===== src/rtl/lsu_pkg.sv =====
// Shared store-path definitions: store opcode, funct3 size encodings and the misalignment predicate.
package lsu_pkg;

  localparam logic [6:0] OPC_STORE = 7'b0100011;

  typedef enum logic [2:0] {
    SZ_B = 3'b000,
    SZ_H = 3'b001,
    SZ_W = 3'b010,
    SZ_D = 3'b011
  } store_size_e;

  // off is the byte offset zero-extended to 3 bits so one predicate serves XLEN 32 and 64
  function automatic logic store_misaligned(input logic [2:0] f3, input logic [2:0] off);
    logic m;
    m = 1'b0;
    case (f3)
      SZ_H:    m = off[0];
      SZ_W:    m = (off[1:0] != 2'b00);
      SZ_D:    m = (off != 3'b000);
      default: m = 1'b0;
    endcase
    return m;
  endfunction

endpackage


===== src/rtl/store_fifo.sv =====
// Generic DEPTH x WIDTH FIFO; the head reads as zero while empty so consumers see a clean idle bus.
module store_fifo #(
  parameter int DEPTH = 4,
  parameter int WIDTH = 8
) (
  input  logic             clk,
  input  logic             rst_n,
  input  logic             push,
  input  logic             pop,
  input  logic [WIDTH-1:0] din,
  output logic [WIDTH-1:0] dout,
  output logic             full,
  output logic             empty
);

  localparam int AW = $clog2(DEPTH);

  logic [WIDTH-1:0] mem [DEPTH];
  logic [AW-1:0]    wptr, rptr;
  logic [AW:0]      count;
  logic             do_push, do_pop;

  assign full    = (count == (AW+1)'(DEPTH));
  assign empty   = (count == '0);
  assign do_push = push && !full;
  assign do_pop  = pop && !empty;
  assign dout    = empty ? '0 : mem[rptr];

  always_ff @(posedge clk or negedge rst_n) begin
    if (!rst_n) begin
      wptr  <= '0;
      rptr  <= '0;
      count <= '0;
    end else begin
      if (do_push) wptr <= wptr + AW'(1);
      if (do_pop)  rptr <= rptr + AW'(1);
      case ({do_push, do_pop})
        2'b10:   count <= count + (AW+1)'(1);
        2'b01:   count <= count - (AW+1)'(1);
        default: count <= count;
      endcase
    end
  end

  // storage needs no reset: contents are only observable through a non-zero count
  always_ff @(posedge clk) begin
    if (do_push) mem[wptr] <= din;
  end

endmodule


===== src/rtl/store_buffer_unit.sv =====
// S-type store decode, address add and lane steering feeding a drain FIFO toward dmem.
// Optional macro STORE_MISALIGN_TRAP_EN: reject misaligned stores with a misalign pulse instead of aligning them.
module store_buffer_unit
  import lsu_pkg::*;
#(
  parameter int XLEN  = 32,
  parameter int DEPTH = 4
) (
  input  logic              clk,
  input  logic              rst_n,
  input  logic              st_valid,
  output logic              st_ready,
  input  logic [6:0]        opcode,
  input  logic [2:0]        funct3,
  input  logic [11:0]       imm,
  input  logic [XLEN-1:0]   rs1_data,
  input  logic [XLEN-1:0]   rs2_data,
  output logic              dmem_req,
  input  logic              dmem_gnt,
  output logic [XLEN-1:0]   dmem_addr,
  output logic [XLEN-1:0]   dmem_wdata,
  output logic [XLEN/8-1:0] dmem_be,
  output logic              misalign,
  output logic              buf_empty
);

  localparam int NB    = XLEN / 8;
  localparam int OB    = $clog2(NB);
  localparam int WIDTH = 2*XLEN + NB;

  logic [XLEN-1:0]        ea;
  logic [2:0]             off3, off_eff;
  logic                   f3_legal, acc, push;
  logic                   full, empty;
  logic [NB-1:0][7:0]     wdata_lanes;
  logic [NB-1:0]          be;
  logic [WIDTH-1:0]       din, head;

  assign ea       = rs1_data + {{(XLEN-12){imm[11]}}, imm};
  assign f3_legal = (funct3 == SZ_B) || (funct3 == SZ_H) || (funct3 == SZ_W) ||
                    ((funct3 == SZ_D) && (XLEN == 64));
  assign acc      = st_valid && st_ready && (opcode == OPC_STORE) && f3_legal;

  always_comb begin
    off3         = '0;
    off3[OB-1:0] = ea[OB-1:0];
  end

`ifdef STORE_MISALIGN_TRAP_EN
  logic mis, misalign_q;

  assign mis     = store_misaligned(funct3, off3);
  assign off_eff = off3;
  assign push    = acc && !mis;

  always_ff @(posedge clk or negedge rst_n) begin
    if (!rst_n) misalign_q <= 1'b0;
    else        misalign_q <= acc && mis;
  end
  assign misalign = misalign_q;
`else
  // offset bits below the access size are dropped so the store lands naturally aligned
  always_comb begin
    case (funct3)
      SZ_B:    off_eff = off3;
      SZ_H:    off_eff = {off3[2:1], 1'b0};
      SZ_W:    off_eff = {off3[2], 2'b00};
      default: off_eff = 3'b000;
    endcase
  end
  assign push     = acc;
  assign misalign = 1'b0;
`endif

  for (genvar i = 0; i < NB; i++) begin : g_lane
    always_comb begin
      case (funct3)
        SZ_B:    wdata_lanes[i] = rs2_data[7:0];
        SZ_H:    wdata_lanes[i] = rs2_data[8*(i%2) +: 8];
        SZ_W:    wdata_lanes[i] = rs2_data[8*(i%4) +: 8];
        default: wdata_lanes[i] = rs2_data[8*i +: 8];
      endcase
    end
  end

  always_comb begin
    case (funct3)
      SZ_B:    be = NB'(1)  << off_eff;
      SZ_H:    be = NB'(3)  << off_eff;
      SZ_W:    be = NB'(15) << off_eff;
      default: be = '1;
    endcase
  end

  assign din = {ea[XLEN-1:OB], {OB{1'b0}}, wdata_lanes, be};

  store_fifo #(
    .DEPTH (DEPTH),
    .WIDTH (WIDTH)
  ) u_fifo (
    .clk   (clk),
    .rst_n (rst_n),
    .push  (push),
    .pop   (dmem_req && dmem_gnt),
    .din   (din),
    .dout  (head),
    .full  (full),
    .empty (empty)
  );

  // all handshake outputs come from FIFO state, never from st_valid or dmem_gnt
  assign st_ready  = !full;
  assign buf_empty = empty;
  assign dmem_req  = !empty;
  assign {dmem_addr, dmem_wdata, dmem_be} = head;

endmodule


===== config.mk =====
export PLATFORM = ihp-sg13g2
export DESIGN_NAME = store_buffer_unit
export DESIGN_NICKNAME = d
export VERILOG_FILES = /design/src/rtl/lsu_pkg.sv /design/src/rtl/store_fifo.sv /design/src/rtl/store_buffer_unit.sv
export SDC_FILE = /design/constraint.sdc
export NUM_CORES = 1
export LEC_CHECK = 0
export BUFFER_PORTS_ARGS = -buffer_cell sg13g2_buf_4
export CAP_MARGIN = 20
export CORE_UTILIZATION = 40
export DETAILED_ROUTE_END_ITERATION = 6
export SLEW_MARGIN = 30
export SYNTH_ARGS = -nofsm -noshare
export SYNTH_HDL_FRONTEND = slang
export SYNTH_SLANG_ARGS = --single-unit

===== constraint.sdc =====
create_clock -name clk -period 1.55 [get_ports clk]
set_clock_uncertainty 0.05 [all_clocks]
set_input_delay 0.0775 -clock clk [delete_from_list [all_inputs] [get_ports clk]]
set_output_delay 0.0775 -clock clk [all_outputs]
set_load 0.02 [all_outputs]

; ---- Yosys cells after proc, flatten, opt, wreduce, memory -nomap -nowiden
; Memories as Yosys holds them, arrays and structs flattened.
; Cells that the tools add are included.
; W data, S select, Z words.
[totals]
ramBits = 264
register_bits = 7
memories = 1
[mem_list]
columns = name, depth, width, read_ports, rd_clocked_by_memory_dff, wr, line
row1 = u_fifo.mem, 4, 66, 1, 0, 1, store_fifo.sv:18  ; logic [WIDTH-1:0] mem [DEPTH];
[op_classes]
addsub = 5
n_reduce_logical = 14
n_eq_ne = 6
shift = 3
mux = 9
[op_table]
columns = operator, count
row1 = $mux W68, 1
row2 = $add A32 B32 Y32, 1
row3 = $mux W8, 2
row4 = $pmux W8 S2, 1
row5 = $pmux W4 S3, 1
row6 = $eq A7 B6 Y1 const B, 1
row7 = $logic_and A1 B1 Y1, 6
row8 = $logic_not A3 Y1, 2
row9 = $pmux W3 S2, 1
row10 = $add A2 B1 Y2 const B, 2
row11 = $pmux W2 S2, 1
row12 = $shl A1 B3 Y4 const A, 1
row13 = $shl A2 B3 Y4 const A, 1
row14 = $shl A4 B3 Y4 const A, 1
row15 = $add A3 B1 Y3 const B, 1
row16 = $eq A3 B1 Y1 const B, 1
row17 = $eq A3 B2 Y1 const B, 1
row18 = $eq A3 B3 Y1 const B, 1
row19 = $sub A3 B1 Y3 const B, 1
row20 = $eq A2 B1 Y1 const B, 1
row21 = $eq A2 B2 Y1 const B, 1
row22 = $logic_not A1 Y1, 2
row23 = $logic_or A1 B1 Y1, 2
row24 = $mux W1, 2
row25 = 2 further kinds, 2

; ---- Longest topological paths before layout
; Gate-level depths: netlist of run 1.
[depth]
ltp_word = 8
depth_mapped = 13
ltp_nobuf = 8

; ---- Modules after synthesis
; From an unflattened synthesis of run 1, not the netlist that was laid out.
[hier_totals]
cells_unflattened = 1090
area_unflattened_um2 = 26762.3
[by_module_without_submodules]
columns = mod, area_each_um2, instances, seq_area_each_um2, cells_each
row1 = store_fifo, 23507.4, 1, 13667.9, 788
row2 = store_buffer_unit, 3255.0, 1, 0.0, 302

; ---- Least setup slack after synthesis of run 1
; No wires, ideal clock.
[synth_timing]
path_type = in2reg
start = input rs1_data[11]
end = memory u_fifo.mem[3][59] in the netlist's numbering
path_buffers = 4
setup_time_ns = 0.119
cell_stages = 12
path_slack_ns = -0.033
arrival_ns = 1.414
path_cell_list = buf_4 -> or2_1 -> buf_1 -> mux2_1 -> or4_2 -> nor2_1 -> a221oi_1 -> buf_4 -> mux2_1 -> buf_4 -> mux2_1 -> a21o_1
[synth_via]
elab_chain_cells = 1
[synth_rtl]
columns = item, line
row1 = from (decl), store_buffer_unit.sv:16  ; input logic [XLEN-1:0] rs1_data,
row2 = $add A32 B32 Y32, store_buffer_unit.sv:39  ; assign ea = rs1_data + {{(XLEN-12){imm[11]}}, imm};
row3 = to (decl), store_fifo.sv:18
; Every way passes these cells.

; ---- Final worst setup path of run 1
[layout_timing]
start = register u_fifo.rptr[1]
end = output dmem_addr[10]
[layout_via]
elab_chain_cells = 2
[layout_rtl]
columns = item, line
row1 = from (decl), store_fifo.sv:19  ; logic [AW-1:0] wptr, rptr;
row2 = from (signal assigned), store_fifo.sv:36  ; if (do_pop) rptr <= rptr + AW'(1);
row3 = $mem_v2 Z4 W66, --
row4 = $mux W68, store_fifo.sv:27  ; assign dout = empty ? '0 : mem[rptr];
row5 = to (decl), store_buffer_unit.sv:20  ; output logic [XLEN-1:0] dmem_addr,
; Every way passes these cells.

==> results of run 1 <==
[per-stage QoR]
stage          util [%]  cells  hold slack, ns  cell area [um2]
2_1_floorplan         -   1800           0.125            30300
3_3_place_gp       47.1   2041           0.221            33100
3_5_place_dp       47.1   2041           0.226            33100
4_1_cts            50.4   2107        0.000271            35500
5_1_grt            50.9   2122          0.0275            35800
6_report           50.9   2122          0.0353            35800
[where the power goes]
group          total [uW]  switching (uW)  internal (uW)
clock network        6310            2150           4160
registers            9660            42.3           9620
logic                3410            1250           2160
total               19400            3440          15900
[path summary, 6_finish.rpt]
kind / endpoint / cells past startpoint / startpoint
min in group asynchronous: u_fifo.count[1] / 2 / rst_n
worst max register to register: u_fifo.mem[1][51] / 9 / u_fifo.count[1]
max in group asynchronous: u_fifo.wptr[0] / 2 / rst_n
worst min register to register: u_fifo.mem[0][24] / 2 / u_fifo.mem[0][24]
worst max-delay path: dmem_addr[10] / 5 / u_fifo.rptr[1]
worst min-delay path: u_fifo.mem[0][25] / 3 / rs2_data[21]
[sequential cells by signal (all words and copies together), names as in the netlist]
register and cells:
u_fifo.wptr 2, u_fifo.rptr 2, u_fifo.count 3, u_fifo.mem 264
[cell usage after synthesis (30+ instances only)]
cell,n
a21oi_1,45
buf_1,92
buf_2,57
dfrbpq_1,271
mux2_1,132
mux4_1,66
nand2_1,194
nand3_1,56
nand4_1,30
nor2_1,59
nor2b_1,78
o21ai_1,172
xnor2_1,32
[critical path: stages (launching register included)]
cell and delay [ns]:
dfrbpq_1 0.21, buf_2 0.18, buf_2 0.19, mux4_1 0.18, nor2b_1 0.15, buf_4 0.12
[metal layers]
layer	vias up	wire length [um]	track usage (%)
Metal5	-	54	0
Metal1	6494	-	-
Metal4	9	903	0
Metal3	176	26300	13.7
Metal2	5632	32000	20.7
[cells by family (layout without fill, tap and decap cells)]
| group | count (synthesis) | count (layout) | synth area share (%) |
|---|---|---|---|
| simple gates | 541 | 541 | 16.8 |
| flops | 271 | 271 | 46.8 |
| mux | 199 | 199 | 17.4 |
| buf+inv | 226 | 548 | 8.20 |
| compound gates | 253 | 253 | 8.57 |
| xor+xnor | 43 | 43 | 2.20 |
| other cells | 2 | 267 | 0.0512 |
[layout make-up]
type / instances / area [um2] / area share (%)
inverters: 27 / 149 / 0.416
clock inverters: 1 / 5.44 / 0.0152
repair buffers: 471 / 5580 / 15.6
flip-flops and latches: 271 / 13300 / 37.1
multi-input cells: 1036 / 12800 / 35.8
clock buffers: 49 / 2030 / 5.66
tie cells: 267 / 1940 / 5.42
[timing repair]
action / in CTS / in global routing
endpoints found under the hold margin: 46 / 0
gates resized for setup: 14 / 49
hold buffers: 11 / 0
setup buffers: 5 / 15
pin swaps: 2 / 13
endpoints found under the setup margin: 132 / 264
==> impl_metrics.tcl, run 1 <==
set metrics [dict create \
    die_area_mm2 0.0907 \
    num_rows 70 \
    grt_max_degree 9 \
    wl_per_cell_um 27.9 \
    clk_pin_slew_ns 0.03 \
    layout_common_cells "dfrbpq_1 (271), tiehi (264), buf_4 (196)" \
    coreArea_mm2 0.0704 \
    setup_viol 0 \
    io_buffers 158 \
    grt_first_pass_wirelength_mm 90.8 \
    dpl_worst_slack_ns -0.271 \
    period_share_pct 94.6 \
    grt_overflow 0 \
    die_y_um 301 \
    yosys.area.top_type_share_pct 46.8 \
    place_congestion 0.513 \
    well_tap_count 0 \
    ant_nets 0 \
    layout-drive-gt1-share_pct 17.3 \
    ys_top_cells_by_area "dfrbpq_1 (47%), mux4_1 (8.9%), mux2_1 (8.4%)" \
    synth_seq_area_share_pct 46.8 \
    die_x_um 301 \
    setup_ws_ns 0.0831 \
    first_iter_violations 545 \
    cts.sinks 271 \
    ios 162 \
    final_common_cell "dfrbpq_1" \
    rsz0062_at_grt "true" \
    vias 12300 \
    antenna_found_initial 0 \
    slew_headroom_pct 86.7 \
    clock_path_buffers 3 \
    hp-class "in2reg" \
    synth_top_cell_by_area "dfrbpq_1" \
    crit_fanout 8 \
    synthCells 1535 \
    hold_viol 0 \
    fmax_mhz 682 \
    timing.final.max_slew_violations 0 \
    tns_ns 0 \
    p_per_area_mw_per_mm2 542 \
    reg2reg_slack_ns 0.10 \
    dr.pass1.iters 5 \
    worst_setup_path_start_kind "flip-flop" \
    fin_nets 2207 \
    nFillCells 3924 \
    ys_warn_count 1 \
    power_uw 19400 \
    min_period_ns 1.47 \
    vdd_drop_max_uv 7900 \
    drc 0 \
    cts_tree "built" \
    diodes 0 \
    fanout_violations 0 \
    ys.flop_type "dfrbpq_1" \
    cp-end-kind "output pin" \
    status "completed" \
    yosys_register_bits 271 \
    syn-cell-area_mm2 0.0284 \
    start_util_pct 40.3 \
    maxCapViolCount 0 \
    worst_pin_slew_ns 0.333 \
    crit_type "reg2out" \
    synth_area_per_cell_um2 18.5 \
    h-tree-depth 3 \
    grt_pass1_vias 12900 \
    leakage_uw 2.40 \
    cts-root-buf "buf_8" \
    dp_hpwl_mm 46.9 \
    critPathRequiredTime_ns 1.42 \
    yosysUniqueCellTypes 44 \
    crit_arrival_ns 1.34 \
    syn_to_final_growth_pct 26.2 \
    finalWirelength_mm 59.3 \
    viasPerCell 5.80 \
    clk_latency_ns 0.30 \
    grt_usage_pct 8.46 \
    cts_buffers 43 \
]
Note: power is estimated with default switching activity, not from simulation.
==> run 2: changes to the inputs <==
==> constraint.sdc (replaced) <==
create_clock -name clk -period 1.75 [get_ports clk]
set_clock_uncertainty 0.05 [all_clocks]
set_input_delay 0.0875 -clock clk [delete_from_list [all_inputs] [get_ports clk]]
set_output_delay 0.0875 -clock clk [all_outputs]
set_load 0.02 [all_outputs]
==> impl_metrics.tcl, run 2 (synthesis results as in run 1) <==
set metrics [dict create \
    largest-register "u_fifo.mem" \
    fmax_mhz 616 \
    cts_buffers 43 \
    num_rows 70 \
    timing.final.max_slew_violations 0 \
    crit_type "reg2reg" \
    worst_path_dominant_cell_family "simple AND/OR/NAND/NOR gates" \
    critPathRequiredTime_ns 1.87 \
    min_period_ns 1.62 \
    final_util_pct 49.2 \
    io_buffers 158 \
    crit_buf_inv 2 \
    worst_hold_slack_ns 0.0462 \
    clock_path_buffers 3 \
    vias 11900 \
    vdd_drop_max_uv 10000 \
    worst_setup_path_start_kind "flip-flop" \
    dr.pass1.iters 5 \
    leakage_uw 2.45 \
    fin_nets 2111 \
    coreArea_mm2 0.0704 \
    ios 162 \
    dpl_worst_slack_ns -0.115 \
    ant_nets 0 \
    place_area_mm2 0.0323 \
    wl_metal3_mm 27.3 \
    grt_usage_pct 8.33 \
    well_tap_count 0 \
    stdcell_count 2026 \
    clk_pin_slew_ns 0.03 \
    hold_viol 0 \
    antenna_found_initial 0 \
    period_share_pct 92.8 \
    place_congestion 0.503 \
    placedCellCount 1960 \
    grt_first_pass_wirelength_mm 89.1 \
    setup_viol 0 \
    cp_slowest_cell "and4_2" \
    layout_common_cells "dfrbpq_1 (270), tiehi (264), nand2_1 (194)" \
    slew_headroom_pct 83.6 \
    maxCapViolCount 0 \
    nFillCells 3985 \
    setup_ws_ns 0.127 \
    cp-end-kind "flip-flop" \
    clk_latency_ns 0.30 \
    syn_to_final_growth_pct 22.1 \
    fanout_violations 0 \
    h-tree-depth 3 \
    cts_tree "built" \
    worst_hold_startpoint "rs2_data[23]" \
    crit_fanout 8 \
    die_y_um 301 \
    diodes 0 \
    grt_max_degree 9 \
    layout-drive-gt1-share_pct 15.2 \
    cts.sinks 271 \
    setup.worst_path.start "u_fifo.count[1]" \
    wl_per_cell_um 29.1 \
    cts-root-buf "buf_8" \
    drc 0 \
    die_x_um 301 \
    crit_chain "nor2_1 > nand2_1 > and4_1 > and4_2 > nand3_1 > buf_4 > buf_1 > nor2_1 > o21ai_1 > nand4_1" \
    crit_path_max_incr_delay_ns 0.26 \
    first_iter_violations 537 \
    grt_overflow 0 \
    p_per_area_mw_per_mm2 493 \
    wl_metal4_um 754 \
    r2r-start "u_fifo.count[1]" \
    die_area_mm2 0.0907 \
    start_util_pct 40.3 \
    rsz0062_at_grt "false" \
    dp_hpwl_mm 47.0 \
    top_regs "u_fifo.mem: 264 flops, u_fifo.count: 3 flops" \
    metal2_length_mm 30.9 \
    grt_pass1_vias 12700 \
    hp-class "in2reg" \
    critPathMostFrequentCell "nor2_1" \
    crit_arrival_ns 1.75 \
    worst_pin_slew_ns 0.410 \
    viasPerCell 5.89 \
    final_common_cell "dfrbpq_1" \
    status "completed" \
    stdcell_area_mm2 0.0346 \
    largest_reg_flops 264 \
    finalWirelength_mm 58.9 \
]
==> run 2: cell types whose count changed in the layout (fill, tap and decap cells not counted), sizes merged <==
cell / delta
buf: -96
==> run 2: power breakdown <==
| part | total, uW | switching, uW | internal [uW] |
|---|---|---|---|
| combinational | 2900 | 1070 | 1830 |
| clock | 5600 | 1910 | 3690 |
| sequential | 8570 | 54.0 | 8520 |
==> run 2: cell type report <==
type / instances / area, um2 / share of cell area (%)
Tie cell: 267 / 1940 / 5.60
Multi-Input combinational cell: 1036 / 12800 / 36.9
Sequential cell: 271 / 13300 / 38.4
Clock buffer: 49 / 2030 / 5.86
Timing Repair Buffer: 375 / 4450 / 12.8
Inverter: 27 / 149 / 0.430
Clock inverter: 1 / 5.44 / 0.0157
==> run 2: tightest hold or removal path, stage by stage <==
cell,delay (ns)
buf_4,0.06
a21oi_1,0.15
o21ai_1,0.07
==> run 2: metrics by stage <==
stage	setup TNS, ns	power (uW)
after floorplan	0	10900
after global placement	-3.71	11500
after detailed placement	-2.67	11500
after CTS	0	17100
after global routing	0	17500
final	0	17100
==> run 2: worst paths after layout <==
kind | endpoint | slack, ns | depth (start not counted)
max in group asynchronous | u_fifo.wptr[1] | 1.31 | 2
setup reg to reg | u_fifo.mem[2][60] | 0.13 | 10
min in group asynchronous | u_fifo.count[0] | 0.32 | 2
hold reg to reg | u_fifo.mem[2][55] | 0.23 | 2
setup / recovery | u_fifo.mem[2][60] | 0.13 | 10
hold / removal | u_fifo.mem[0][27] | 0.05 | 3
==> run 2: layer usage <==
metal   part of all wire, %  vias to the layer above  global-route usage (%)
Metal4                  1.3                        2                  0.0234
Metal1                    -                     6305                       -
Metal5               0.0017                        -                       0
Metal2                   52                     5470                    19.6
Metal3                   46                      158                    14.1
==> run 2: what timing repair did <==
action,CTS,global route
resized for setup,0,13
endpoints found under the setup margin,0,88
hold buffers,11,0
hold endpoints to repair,46,0
setup buffers,0,5
